<file path="config.mk">
export PLATFORM = ihp-sg13g2
export DESIGN_NAME = haze_pass_scheduler
export DESIGN_NICKNAME = d
export VERILOG_FILES = /design/src/rtl/haze_pkg.sv /design/src/rtl/haze_beat_counter.sv /design/src/rtl/haze_pass_scheduler.sv
export SDC_FILE = /design/constraint.sdc
export NUM_CORES = 1
export LEC_CHECK = 0
export ABC_AREA = 1
export BUFFER_PORTS_ARGS = -buffer_cell sg13g2_buf_1
export CORE_ASPECT_RATIO = 0.6
export CORE_MARGIN = 22
export CORE_UTILIZATION = 53
export CTS_CLUSTER_DIAMETER = 150
export DETAILED_ROUTE_END_ITERATION = 12
export PLACE_DENSITY = 0.74
export SLEW_MARGIN = 10
export SYNTH_ARGS = -nofsm -noshare
export SYNTH_HDL_FRONTEND = slang
export SYNTH_SLANG_ARGS = --single-unit
</file>
<file path="constraint.sdc">
create_clock -name ACLK -period 3.1 [get_ports ACLK]
set_input_delay 0.93 -clock ACLK [delete_from_list [all_inputs] [get_ports ACLK]]
set_output_delay 0.93 -clock ACLK [all_outputs]
set_load 0.1 [all_outputs]
</file>
<file path="src/rtl/haze_pkg.sv">
// Shared definitions for the haze-removal frame scheduler: state encoding and
// default image geometry.
package haze_pkg;

  localparam logic [2:0] ST_IDLE     = 3'd0;
  localparam logic [2:0] ST_PASS1    = 3'd1;
  localparam logic [2:0] ST_ALE_WAIT = 3'd2;
  localparam logic [2:0] ST_PASS2    = 3'd3;
  localparam logic [2:0] ST_DRAIN    = 3'd4;
  localparam logic [2:0] ST_DONE     = 3'd5;

  localparam int unsigned IMG_WIDTH_DEF  = 512;
  localparam int unsigned IMG_HEIGHT_DEF = 512;
  localparam int unsigned PIX_N_DEF      = IMG_WIDTH_DEF * IMG_HEIGHT_DEF;
  localparam int unsigned CNT_W_DEF      = 19;

endpackage

</file>
<file path="src/rtl/haze_beat_counter.sv">
// Saturating beat counter: counts up to LIMIT and holds there, with a
// terminal-count flag on the last beat (cnt == LIMIT-1).
module haze_beat_counter
  import haze_pkg::*;
#(
  parameter int unsigned CNT_W = CNT_W_DEF,
  parameter int unsigned LIMIT = PIX_N_DEF
) (
  input  logic             clk,
  input  logic             rst,
  input  logic             inc,
  input  logic             clr,
  output logic [CNT_W-1:0] cnt,
  output logic             tc
);

  localparam logic [CNT_W-1:0] CNT_LAST = CNT_W'(LIMIT - 1);
  localparam logic [CNT_W-1:0] CNT_FULL = CNT_W'(LIMIT);

  logic [CNT_W-1:0] cnt_q, cnt_d;

  always_comb begin
    cnt_d = cnt_q;
    if (clr) begin
      cnt_d = '0;
    end else if (inc && (cnt_q != CNT_FULL)) begin
      cnt_d = cnt_q + 1'b1;
    end
  end

  always_ff @(posedge clk or posedge rst) begin
    if (rst) begin
      cnt_q <= '0;
    end else begin
      cnt_q <= cnt_d;
    end
  end

  assign cnt = cnt_q;
  assign tc  = (cnt_q == CNT_LAST);

endmodule

</file>
<file path="src/rtl/haze_pass_scheduler.sv">
// Two-pass frame sequencer: streams a frame to the ALE, waits for its result,
// then streams the same frame to TE/SRSC and drains the output.
module haze_pass_scheduler
  import haze_pkg::*;
#(
  parameter int unsigned IMG_WIDTH     = IMG_WIDTH_DEF,
  parameter int unsigned IMG_HEIGHT    = IMG_HEIGHT_DEF,
  parameter int unsigned CNT_W         = CNT_W_DEF,
  parameter int unsigned DRAIN_TIMEOUT = 4096
) (
  input  logic ACLK,
  input  logic ARESET,
  input  logic enable,
  input  logic S_AXIS_TVALID,
  input  logic S_AXIS_TLAST,
  output logic S_AXIS_TREADY,
  output logic dp_valid,
  output logic pass_sel,
  output logic ale_clear,
  output logic ale_last,
  input  logic ale_done,
  input  logic out_valid,
  input  logic M_AXIS_TREADY,
  output logic M_AXIS_TLAST,
  output logic frame_done,
  output logic busy,
  output logic err_tlast,
  output logic err_timeout,
  input  logic err_clear
);

  localparam int unsigned      N        = IMG_WIDTH * IMG_HEIGHT;
  localparam logic [CNT_W-1:0] N_CNT    = CNT_W'(N);
  localparam logic [CNT_W-1:0] N_LAST   = CNT_W'(N - 1);
  localparam int unsigned      TMR_W    = $clog2(DRAIN_TIMEOUT + 1);
  localparam logic [TMR_W-1:0] TMR_LAST = TMR_W'(DRAIN_TIMEOUT - 1);

  logic [2:0]       state_q, state_d;
  logic [TMR_W-1:0] tmr_q, tmr_d;
  logic             err_tlast_q, err_tlast_d;
  logic             err_timeout_q, err_timeout_d;
  logic             set_tlast, set_timeout;

  logic [CNT_W-1:0] in_cnt, out_cnt;
  logic             in_tc, out_tc, out_full;
  logic             in_beat, out_beat, counting;

  assign S_AXIS_TREADY = (state_q == ST_PASS1) || (state_q == ST_PASS2);
  assign in_beat       = S_AXIS_TVALID && S_AXIS_TREADY;
  assign counting      = (state_q == ST_PASS2) || (state_q == ST_DRAIN);
  assign out_full      = (out_cnt == N_CNT);
  // Output beats outside PASS2/DRAIN, or beyond N, are ignored.
  assign out_beat      = out_valid && M_AXIS_TREADY && counting && !out_full;

  haze_beat_counter #(.CNT_W(CNT_W), .LIMIT(N)) u_in_cnt (
    .clk (ACLK),
    .rst (ARESET),
    .inc (in_beat),
    .clr (in_beat && in_tc),
    .cnt (in_cnt),
    .tc  (in_tc)
  );

  haze_beat_counter #(.CNT_W(CNT_W), .LIMIT(N)) u_out_cnt (
    .clk (ACLK),
    .rst (ARESET),
    .inc (out_beat),
    .clr (!counting),
    .cnt (out_cnt),
    .tc  (out_tc)
  );

  always_comb begin
    state_d     = state_q;
    tmr_d       = '0;
    set_tlast   = 1'b0;
    set_timeout = 1'b0;
    // TLAST must coincide exactly with beat N; the count stays authoritative.
    if (in_beat) begin
      set_tlast = S_AXIS_TLAST ? (in_cnt < N_LAST) : in_tc;
    end
    case (state_q)
      ST_IDLE:     if (enable) state_d = ST_PASS1;
      ST_PASS1:    if (in_beat && in_tc) state_d = ST_ALE_WAIT;
      ST_ALE_WAIT: if (ale_done) state_d = ST_PASS2;
      ST_PASS2:    if (in_beat && in_tc) state_d = ST_DRAIN;
      ST_DRAIN: begin
        if (out_full || (out_beat && out_tc)) begin
          state_d = ST_DONE;
        end else if (!out_beat) begin
          if (tmr_q == TMR_LAST) begin
            set_timeout = 1'b1;
            state_d     = ST_DONE;
          end else begin
            tmr_d = tmr_q + 1'b1;
          end
        end
      end
      ST_DONE:     state_d = enable ? ST_PASS1 : ST_IDLE;
      default:     state_d = ST_IDLE;
    endcase
    err_tlast_d   = err_clear ? 1'b0 : (err_tlast_q || set_tlast);
    err_timeout_d = err_clear ? 1'b0 : (err_timeout_q || set_timeout);
  end

  always_ff @(posedge ACLK or posedge ARESET) begin
    if (ARESET) begin
      state_q       <= ST_IDLE;
      tmr_q         <= '0;
      err_tlast_q   <= 1'b0;
      err_timeout_q <= 1'b0;
    end else begin
      state_q       <= state_d;
      tmr_q         <= tmr_d;
      err_tlast_q   <= err_tlast_d;
      err_timeout_q <= err_timeout_d;
    end
  end

  assign dp_valid     = in_beat;
  assign pass_sel     = counting;
  // Gated by reset so no clear pulse escapes while reset is held.
  assign ale_clear    = enable && !ARESET && ((state_q == ST_IDLE) || (state_q == ST_DONE));
  assign ale_last     = (state_q == ST_PASS1) && in_beat && in_tc;
  assign M_AXIS_TLAST = out_beat && out_tc;
  assign frame_done   = (state_q == ST_DONE);
  assign busy         = (state_q != ST_IDLE);
  assign err_tlast    = err_tlast_q;
  assign err_timeout  = err_timeout_q;

endmodule

</file>
Word-level counts from Yosys, hierarchy flattened
Cells that the tools add are included.

word-level totals
  register bits = 56
  input bits = 9
  logic and storage cells = 77
  output and inout port bits = 10

operators by class
  $lt $le $gt $ge = 1
  add/sub/neg operators = 3
  reduce and logical (&&, ||, !) cells = 24
  mux-type cells = 25
  equality and inequality tests = 18

operators by type and width
  kind                                                           count
  two-way mux 19 bit                                             4
  two-way mux 13 bit                                             4
  adder 19 x 1 -> 19 bit (second input constant)                 2
  == test 19 x 18 -> 1 bit (second input constant)               2
  inequality test 19 bit (second input constant)                 2
  two-way mux 3 bit                                              7
  == test 19 bit (second input constant)                         1
  less-than comparator 19 x 18 -> 1 bit (second input constant)  1
  one-hot mux 3 bit (6 select lines)                             1
  adder 13 x 1 -> 13 bit (second input constant)                 1
  == test 13 x 12 -> 1 bit (second input constant)               1
  logical AND 1 bit                                              12
  two-way mux 1 bit                                              9
  == test 3 x 2 -> 1 bit (second input constant)                 2
  == test 3 bit (second input constant)                          2
  logical OR 1 bit                                               6
  inequality test 2 x 1 -> 1 bit (second input constant)         3
  AND reduction 6 bit                                            1
  inequality test 2 bit (second input constant)                  2
  == test 3 x 1 -> 1 bit (second input constant)                 1
  logical NOT 3 bit                                              1
  inequality test 3 x 1 -> 1 bit (second input constant)         1
  inequality test 3 x 2 -> 1 bit (second input constant)         1
  nonzero test 3 bit                                             1
  2 further kinds                                                3

Depth between registers and ports, before layout
Gate-level depths: netlist of the first run.

  word-level depth = 10
  depth in mapped cells = 15
  gate-level depth less buffers = 15

Cells and area by module
From an unflattened synthesis of the first run, not the netlist that was laid out.

unflattened totals
  cell total of the unflattened synthesis = 407
  area, all modules = 5,524.8 µm²

by module, submodules not included
  module               area an instance (µm²)  seq. area each (µm²)  cells each  instances
  haze_beat_counter    1,814.4                 930.8                 130         2
  haze_pass_scheduler  1,896.0                 881.8                 147         1

Worst setup path after synthesis of the first run
Ideal clock, no wire load.

  kind = in2out
  from = input port S_AXIS_TVALID
  to = output port ale_last
  path buffers = 0
  setup slack = -0.275 ns
  stages = 4
  required time = 2.170 ns
  data arrival time = 2.445 ns
  cell sequence = nand2_1 nor2_1 nand3_1 nor4_1

on the way
  word-level cells in the longest chain between the ends = 3

RTL lines
  element                          RTL line                    source
  start, declared                  haze_pass_scheduler.sv:14   input logic S_AXIS_TVALID,
  logical AND 1 bit                haze_pass_scheduler.sv:49   assign in_beat = S_AXIS_TVALID && S_AXIS_TREADY;
  logical AND 1 bit (2 in series)  haze_pass_scheduler.sv:124  assign ale_last = (state_q == ST_PASS1) && in_beat && in_tc;
  end, declared                    haze_pass_scheduler.sv:20   output logic ale_last,

No other way between the ends.

Final worst setup path of the first run
  from = input port M_AXIS_TREADY
  to = output port M_AXIS_TLAST

on the way
  word-level cells in the longest chain between the ends = 4

RTL lines
  element                          RTL line                    source
  start, declared                  haze_pass_scheduler.sv:23   input logic M_AXIS_TREADY,
  logical AND 1 bit (3 in series)  haze_pass_scheduler.sv:53   assign out_beat = out_valid && M_AXIS_TREADY && counting && !out_full;
  logical AND 1 bit                haze_pass_scheduler.sv:125  assign M_AXIS_TLAST = out_beat && out_tc;
  end, declared                    haze_pass_scheduler.sv:24   output logic M_AXIS_TLAST,

No other way between the ends.

==> impl_metrics.ini, run 1 <==
[run_status]
status = completed

[layout]
finalNonFillerCells = 370
antenna_cells = 0
drive_above_1_share = 0.0973
syn2layout_area_growth_pct = 9.12
utilization = 0.611
layout.nets = 381

[critical_path]
crit_cells = 9
r2r-end = state_q[1]$_DFFE_PP0P_
worstSetupEndpoint = M_AXIS_TLAST
cp-start-kind = input port
critPathLaunch = M_AXIS_TREADY
worstSetupPathType = in2out
cp_num_buf_inv = 2
critPathTopFamily = simple AND/OR/NAND/NOR gates
end_kind = primary output
reg2reg_depth = 11
crit_slowest_cell = and3_2
max_stage_delay_ps = 160
cp_max_fo = 3
crit_arrival_ps = 2050
regToRegSetupSlack_ps = 1260
r2r_start = u_out_cnt.cnt[2]$_DFFE_PP0P_
path_cells = buf_1 -> and3_2 -> nand4_1 -> nor2_2 -> nand3_1 -> nor3_2 -> nand3_1 -> nor2_2 -> buf_8
crit_required_ps = 2170

[power]
finalPower_w = 0.00179
comb_power_share = 0.243
p_leak_nw = 243
irDropWorstVdd_mv = 4.42
clkPwrFrac = 0.142
power_density_nw_per_um2 = 325
seqPwrFrac = 0.615
internal_power_w = 0.00128
p_switching_w = 0.000514
swShare = 0.287

[clock_network]
clock_path_buffers = 2
clkTransAtPathRegs_ps = 50
cts_resized = 0
cts-root-buf = buf_4
cts_sinks = 56
cts_hold_buf = 0
cts_tree = done
insertion_delay_ps = 240
htreeDepth = 3
cts-buffers-inserted = 9

[timing]
final.setup_skew_ps = 7.71
max_freq_mhz = 335
hold_violations = 0
grt_setup_unrepaired = false
max_slew_margin = 0.829
setup_violations = 0
fin_setup_tns_ps = 0
timing.final.crit_share = 0.962
fin_crit_ps = 2980
drv_fanout = 0
tightest_slew_ps = 429
slew_violations = 0

[die]
fp.dieArea_um2 = 20300
initial_core_util = 0.560
pin_count = 19
taps = 0
die_w_um = 170
row_count = 19
core_area_um2 = 9030
die_y_um = 120

[global_routing]
grt_max_degree = 9
grt_overflow = 0
grt_pass1_wl_um = 13300
grt_pass1_vias = 2313
grt_antenna_before_repair = 0
grtUsageTotal = 0.0579

[synth]
synthTopCellsByCount = dfrbpq_1 (56), inv_1 (47), nor2_1 (47)
synthDistinctLibCells = 29
yosysMostFrequentCell = dfrbpq_1
synth_warnings = 1
synth_area_leaders = dfrbpq_1 (54%), nor2_1 (6.7%), nor3_1 (6.6%)
syn_nets = 330
yosysSeqAreaShare = 0.543
synth.avg_cell_area_um2 = 15.7
yosys.area.top_type = dfrbpq_1
syn-cell-area_um2 = 5050
synthFlopType = dfrbpq_1
ys_seq_elements = 56
synth_top_area_share = 0.543
synthCells = 321

[detailed_routing]
first_pass_iters = 4
drt_iter0_drc = 89
vias = 2252
drtAntennaViolNets = 0
vias_per_cell = 6.09
avgRoutedWirePerCell_um = 22.4
wl_um = 8290
drc = 0

[place]
gp_congestion = 0.506
io_buffers = 18
dp_hpwl_um = 6460
dp.cells = 351

[job]
maxCapViolations = 0

[min_path]
hold_class = reg2reg
power groups by stage:
stage / clock network, W / logic [W] / registers, W
after floorplan: 0 / 0.000329 / 0.00110
after global placement: 0 / 0.000398 / 0.00111
after detailed placement: 0 / 0.000408 / 0.00111
after CTS: 0.000261 / 0.000410 / 0.00110
after global routing: 0.000284 / 0.000476 / 0.00111
final: 0.000255 / 0.000435 / 0.00110
layout by cell type, fill, tap and decap left out, types with 7 or more instances in the layout:
cell      instances
nor2_1           46
o21ai_1           7
nand2_1          28
dfrbpq_1         56
a21oi_1          11
nand4_1           9
xnor2_1          13
nor3_2            7
nor3_1           36
buf_4             9
inv_1            47
buf_1            42
nand3_1          13
worst min-delay path by stage:
stage | start | endpoint | slack, ps | cells past startpoint
after global placement | tmr_q[12]$_DFF_PP0_ | tmr_q[12]$_DFF_PP0_ | 270 | 2
after CTS | err_tlast$_DFF_PP0_ | err_tlast$_DFF_PP0_ | 290 | 2
after global routing | err_tlast$_DFF_PP0_ | err_tlast$_DFF_PP0_ | 300 | 2
after floorplan | u_in_cnt.cnt[18]$_DFFE_PP0P_ | u_in_cnt.cnt[18]$_DFFE_PP0P_ | 260 | 2
after detailed placement | err_tlast$_DFF_PP0_ | err_tlast$_DFF_PP0_ | 270 | 2
final | tmr_q[12]$_DFF_PP0_ | tmr_q[12]$_DFF_PP0_ | 280 | 2
state kept, by name, summed over array words and instances (netlist names):
register       flops
u_in_cnt.cnt      19
u_out_cnt.cnt     19
tmr_q             13
state_q            3
err_timeout        1
err_tlast          1
tightest hold or removal path, cell delays in order, from the launching register on:
cell and delay (ps):
dfrbpq_1 170, inv_1 40, nor3_1 40
cell families (layout without fill, tap and decap cells):
logic type,after synthesis,after routing,share of synthesized area
AND/OR/NAND/NOR,172,172,0.305
flip-flops,56,56,0.543
buffers and inverters,55,104,0.0643
AO/OA/AOI/OAI,23,23,0.0445
XOR/XNOR,15,15,0.0431
metrics by stage:
| step | setup WS [ps] | instance area [µm²] | hold slack, ps |
|---|---|---|---|
| 3_3_place_gp | 186 | 5310 | 271 |
| 5_1_grt | 5.77 | 5520 | 303 |
| 4_1_cts | 120 | 5440 | 288 |
| 6_report | 118 | 5520 | 285 |
| 2_1_floorplan | 20.5 | 5080 | 256 |
| 3_5_place_dp | 123 | 5310 | 275 |
timing repair:
item	4_1_cts	5_1_grt
setup buffers	0	10
setup endpoints to repair	0	1
hold endpoints to repair	0	0
final cells by class:
class | instances | area, µm²
multi-input combinational | 210 | 2010
clock buffer | 9 | 131
sequential | 56 | 2740
fill | 462 | 3520
timing repair buffer | 44 | 337
inverter | 51 | 296
per-layer routing:
| metal | global-route usage | routed length (µm) |
|---|---|---|
| Metal2 | 0.122 | 3730 |
| Metal5 | 0 | 0 |
| Metal3 | 0.111 | 4470 |
| Metal4 | 0 | 89 |
Power figures use the tool's default switching activity.
==> run 2, diff against run 1 <==
--- a/config.mk
+++ b/config.mk
@@ -12,7 +12,7 @@
 export CORE_UTILIZATION = 53
 export CTS_CLUSTER_DIAMETER = 150
 export DETAILED_ROUTE_END_ITERATION = 12
-export PLACE_DENSITY = 0.74
+export PLACE_DENSITY_LB_ADDON = 0.1
 export SLEW_MARGIN = 10
 export SYNTH_ARGS = -nofsm -noshare
 export SYNTH_HDL_FRONTEND = slang
==> impl_metrics.ini, run 2 (synthesis gave the netlist of run 1 again) <==
[timing]
drv_fanout = 0
timing.final.crit_share = 0.967
grt_setup_unrepaired = false
fin_setup_tns_ps = 0
hold_ws_ps = 284
max_slew_margin = 0.830
hold_violations = 0
fin_crit_ps = 3000
slew_violations = 0
max_freq_mhz = 334
setup_violations = 0
final.setup_skew_ps = 4.33
tightest_slew_ps = 425

[layout]
seqCellArea_um2 = 2740
final_common_cell = dfrbpq_1
antenna_cells = 0
final_cell_mix = dfrbpq_1 (56), inv_1 (47), nor2_1 (46)
syn2layout_area_growth_pct = 8.15
drive_above_1_share = 0.102
fillers = 491
layout.nets = 374
stdcell_area_um2 = 5470
utilization = 0.605
multi_input_area_um2 = 2010

[detailed_routing]
vias = 2153
avgRoutedWirePerCell_um = 21.5
vias_per_cell = 5.93
first_pass_iters = 4
drt_iter0_drc = 69
drc = 0
drtAntennaViolNets = 0
wl_um = 7820

[critical_path]
max_stage_delay_ps = 160
crit_required_ps = 2170
end_kind = primary output
regToRegSetupSlack_ps = 1330
path_cells = buf_1 -> and3_2 -> nand4_1 -> nor2_2 -> nand3_1 -> nor3_2 -> nand3_1 -> nor2_2 -> buf_8
crit_arrival_ps = 2070
critPathTopFamily = simple AND/OR/NAND/NOR gates
cp_num_buf_inv = 2
cp_max_fo = 3
crit_slowest_cell = and3_2
cp-start-kind = input port
worstSetupPathType = in2out

[place]
post_dp_cell_area_um2 = 5300
dp_hpwl_um = 6220
gp_congestion = 0.505
io_buffers = 18

[global_routing]
grtUsageTotal = 0.0570
grt_pass1_wl_um = 13200
grt_pass1_vias = 2286
grt_overflow = 0
grt_max_degree = 9
grt_antenna_before_repair = 0

[clock_network]
htreeDepth = 3
cts-buffers-inserted = 9
insertion_delay_ps = 240
cts_hold_buf = 0
clkTransAtPathRegs_ps = 50
cts_sinks = 56
clock_path_buffers = 2
cts-root-buf = buf_4
cts_tree = done

[power]
clkPwrFrac = 0.145
power_density_nw_per_um2 = 323
irDropWorstVdd_mv = 2.80
seqPwrFrac = 0.624
p_leak_nw = 241
comb_power_share = 0.231
p_switching_w = 0.000495
internal_power_w = 0.00127
swShare = 0.281

[min_path]
hold_class = reg2reg

[job]
maxCapViolations = 0

[die]
initial_core_util = 0.560
die_y_um = 120
die_w_um = 170
pin_count = 19
fp.dieArea_um2 = 20300
taps = 0
core_area_um2 = 9030
row_count = 19

[run_status]
status = completed
## run 2: cell types whose count changed in the layout (fill, tap and decap cells not counted)
cell and delta:
buf_2 +1, buf_1 -8
## run 2: final timing paths
kind,from,to,depth (start not counted)
setup / recovery,M_AXIS_TREADY,M_AXIS_TLAST,9
hold / removal,u_in_cnt.cnt[18]$_DFFE_PP0P_,u_in_cnt.cnt[18]$_DFFE_PP0P_,2
setup reg to reg,u_out_cnt.cnt[2]$_DFFE_PP0P_,state_q[1]$_DFFE_PP0P_,11
hold reg to reg,u_in_cnt.cnt[18]$_DFFE_PP0P_,u_in_cnt.cnt[18]$_DFFE_PP0P_,2
max in group asynchronous,ARESET,u_in_cnt.cnt[9]$_DFFE_PP0P_,5
min in group asynchronous,ARESET,u_out_cnt.cnt[18]$_DFFE_PP0P_,2
## run 2: through the flow
| step | setup WS (ps) | power (W) | instances |
|---|---|---|---|
| 2_1_floorplan | 20.5 | 0.00142 | 321 |
| 3_3_place_gp | 165 | 0.00151 | 349 |
| 3_5_place_dp | 117 | 0.00151 | 349 |
| 4_1_cts | 107 | 0.00176 | 358 |
| 5_1_grt | 7.79 | 0.00184 | 363 |
| 6_report | 103 | 0.00176 | 363 |
## run 2: timing repair
item	4_1_cts	5_1_grt
endpoints found under the hold margin	0	0
setup buffers	0	5
resized for setup	0	0
setup endpoints to repair	0	1
## run 2: tightest hold or removal path, cell delays in order, from the launching register on
cell	delay, ps
dfrbpq_1	190
inv_1	40
a21oi_1	30
## run 2: cell type report
cell class,count,share of cell area
clock buffer,9,0.0239
multi-input combinational,210,0.367
timing repair buffer,37,0.0528
inverter,51,0.0541
sequential,56,0.502
## run 2: power by group through the flow
| stage | Combinational, W | Sequential [W] | Clock, W |
|---|---|---|---|
| after floorplan | 0.000329 | 0.00110 | 0 |
| after global placement | 0.000396 | 0.00111 | 0 |
| after detailed placement | 0.000399 | 0.00111 | 0 |
| after CTS | 0.000400 | 0.00110 | 0.000262 |
| after global routing | 0.000449 | 0.00111 | 0.000285 |
| final | 0.000407 | 0.00110 | 0.000256 |
## run 2: routing by layer
metal | up-vias | routed length (µm) | global-route usage
Metal1 | 1178 | - | -
Metal2 | 958 | 3580 | 0.120
Metal3 | 17 | 4160 | 0.109
Metal4 | 0 | 73 | 0
Metal5 | - | 0 | 0
==> run 3, diff against run 2 <==
--- a/config.mk
+++ b/config.mk
@@ -13,6 +13,7 @@
 export CTS_CLUSTER_DIAMETER = 150
 export DETAILED_ROUTE_END_ITERATION = 12
 export PLACE_DENSITY_LB_ADDON = 0.1
+export REMOVE_ABC_BUFFERS = 1
 export SLEW_MARGIN = 10
 export SYNTH_ARGS = -nofsm -noshare
 export SYNTH_HDL_FRONTEND = slang
==> impl_metrics.ini, run 3 (synthesis gave the netlist of run 1 again) <==
[timing]
max_slew_margin = 0.826
slew_violations = 0
setup_violations = 1
tightest_slew_ps = 437
timing.final.crit_share = 1.03
drv_fanout = 0
setup_slack_ps = -105
fin_crit_ps = 3210
max_freq_mhz = 312
final.setup_skew_ps = 5.76
hold_ws_ps = 291
hold_violations = 0

[critical_path]
critPathTopFamily = buffers and inverters
max_stage_delay_ps = 210
crit_cells = 28
reg2reg_depth = 31
regToRegSetupSlack_ps = 30
cp-start-kind = input port
crit_slowest_cell = nand4_1
worstSetupPathType = in2reg
r2r_start = state_q[0]$_DFFE_PP0P_
r2r-end = u_out_cnt.cnt[15]$_DFFE_PP0P_
cp_max_fo = 3
critPathLaunch = M_AXIS_TREADY
end_kind = register
worstSetupEndpoint = u_out_cnt.cnt[15]$_DFFE_PP0P_
cp_num_buf_inv = 22
crit_top_cell = buf_1
crit_required_ps = 3220
crit_arrival_ps = 3330

[detailed_routing]
drt_iter0_drc = 107
drtAntennaViolNets = 0
avgRoutedWirePerCell_um = 21.8
first_pass_iters = 4
wl_um = 8300
vias = 2272
drc = 0
vias_per_cell = 5.96

[die]
fp.dieArea_um2 = 20300
row_count = 19
die_w_um = 170
die_y_um = 120
initial_core_util = 0.560
pin_count = 19
taps = 0
core_area_um2 = 9030

[clock_network]
clkTransAtPathRegs_ps = 50
cts_tree = done
cts_sinks = 56
insertion_delay_ps = 240
htreeDepth = 3
cts-root-buf = buf_4
cts-buffers-inserted = 9
clock_path_buffers = 2

[power]
p_switching_w = 0.000484
finalPower_w = 0.00174
swShare = 0.278
seqPwrFrac = 0.631
internal_power_w = 0.00126
power_density_nw_per_um2 = 313
comb_power_share = 0.226
clkPwrFrac = 0.143
irDropWorstVdd_mv = 4.39
p_leak_nw = 240

[layout]
finalNonFillerCells = 381
antenna_cells = 0
syn2layout_area_growth_pct = 10.2
final_common_cell = dfrbpq_1
fillers = 471
final_cell_mix = dfrbpq_1 (56), buf_1 (53), inv_1 (47)
drive_above_1_share = 0.0892
layout.nets = 392

[job]
maxCapViolations = 0

[min_path]
hold_class = reg2reg

[run_status]
status = complete, but fails checks
violations = setup timing

[place]
gp_congestion = 0.518
io_buffers = 18
dp.cells = 348
dp_hpwl_um = 6150

[global_routing]
grt_pass1_wl_um = 12900
grt_antenna_before_repair = 0
grt_pass1_vias = 2317
grtUsageTotal = 0.0559
grt_max_degree = 9
grt_overflow = 0
==> run 3: cell types whose count changed in the layout (fill, tap and decap cells not counted) <==
cell,change
nor4_1,+1
nor4_2,-1
buf_1,+19
buf_2,-1
inv_8,-1
inv_4,+1
nor3_2,-1
nor3_1,+1
==> run 3: tightest hold or removal path: cells and delay by family, from the launching register on <==
| kind | cells | cell delay (ps) |
|---|---|---|
| and+or+nand+nor | 1 | 40 |
| DFF | 1 | 170 |
| buffers and inverters | 1 | 40 |
==> run 3: power groups by stage <==
stage	clock [W]	combinational (W)	sequential, W
global route	0.000282	0.000430	0.00110
global placement	0	0.000391	0.00111
detailed placement	0	0.000391	0.00111
finish	0.000250	0.000393	0.00110
CTS	0.000259	0.000394	0.00110
floorplan	0	0.000304	0.00110
==> run 3: worst min-delay path by stage <==
stage / start / depth (start not counted) / end
after detailed placement: tmr_q[12]$_DFF_PP0_ / 2 / tmr_q[12]$_DFF_PP0_
after floorplan: u_in_cnt.cnt[18]$_DFFE_PP0P_ / 2 / u_in_cnt.cnt[18]$_DFFE_PP0P_
final: tmr_q[12]$_DFF_PP0_ / 2 / tmr_q[12]$_DFF_PP0_
after global placement: tmr_q[12]$_DFF_PP0_ / 2 / tmr_q[12]$_DFF_PP0_
after CTS: tmr_q[12]$_DFF_PP0_ / 2 / tmr_q[12]$_DFF_PP0_
after global routing: tmr_q[12]$_DFF_PP0_ / 2 / tmr_q[12]$_DFF_PP0_
==> run 3: timing repair <==
| action | 4_1_cts | 5_1_grt |
|---|---|---|
| resized for setup | 0 | 1 |
| setup buffers | 0 | 24 |
| endpoints found under the setup margin | 0 | 1 |
| hold buffers | 0 | 0 |
==> run 3: cell type report <==
class	instances	area [µm²]	area share
multi-input cells	210	1990	0.357
repair buffers	55	417	0.0749
clock buffers	9	131	0.0235
flip-flops and latches	56	2740	0.493
inverters	51	288	0.0518
==> run 3: routing by layer <==
metal	up-vias	routed length, µm	GRT usage
Metal5	-	3	0
Metal4	2	115	0
Metal3	32	4360	0.110
Metal2	1024	3820	0.113
Metal1	1214	-	-
==> run 3: stage by stage <==
stage | util | cell area (µm²) | TNS (ps) | worst slack, ps
final | 0.617 | 5570 | -105 | -105
after global routing | 0.617 | 5570 | -242 | -214
after CTS | 0.597 | 5390 | 0 | 76.2
after detailed placement | 0.583 | 5260 | 0 | 79.8
after global placement | 0.583 | 5260 | 0 | 166
after floorplan | - | 5020 | -854 | -394
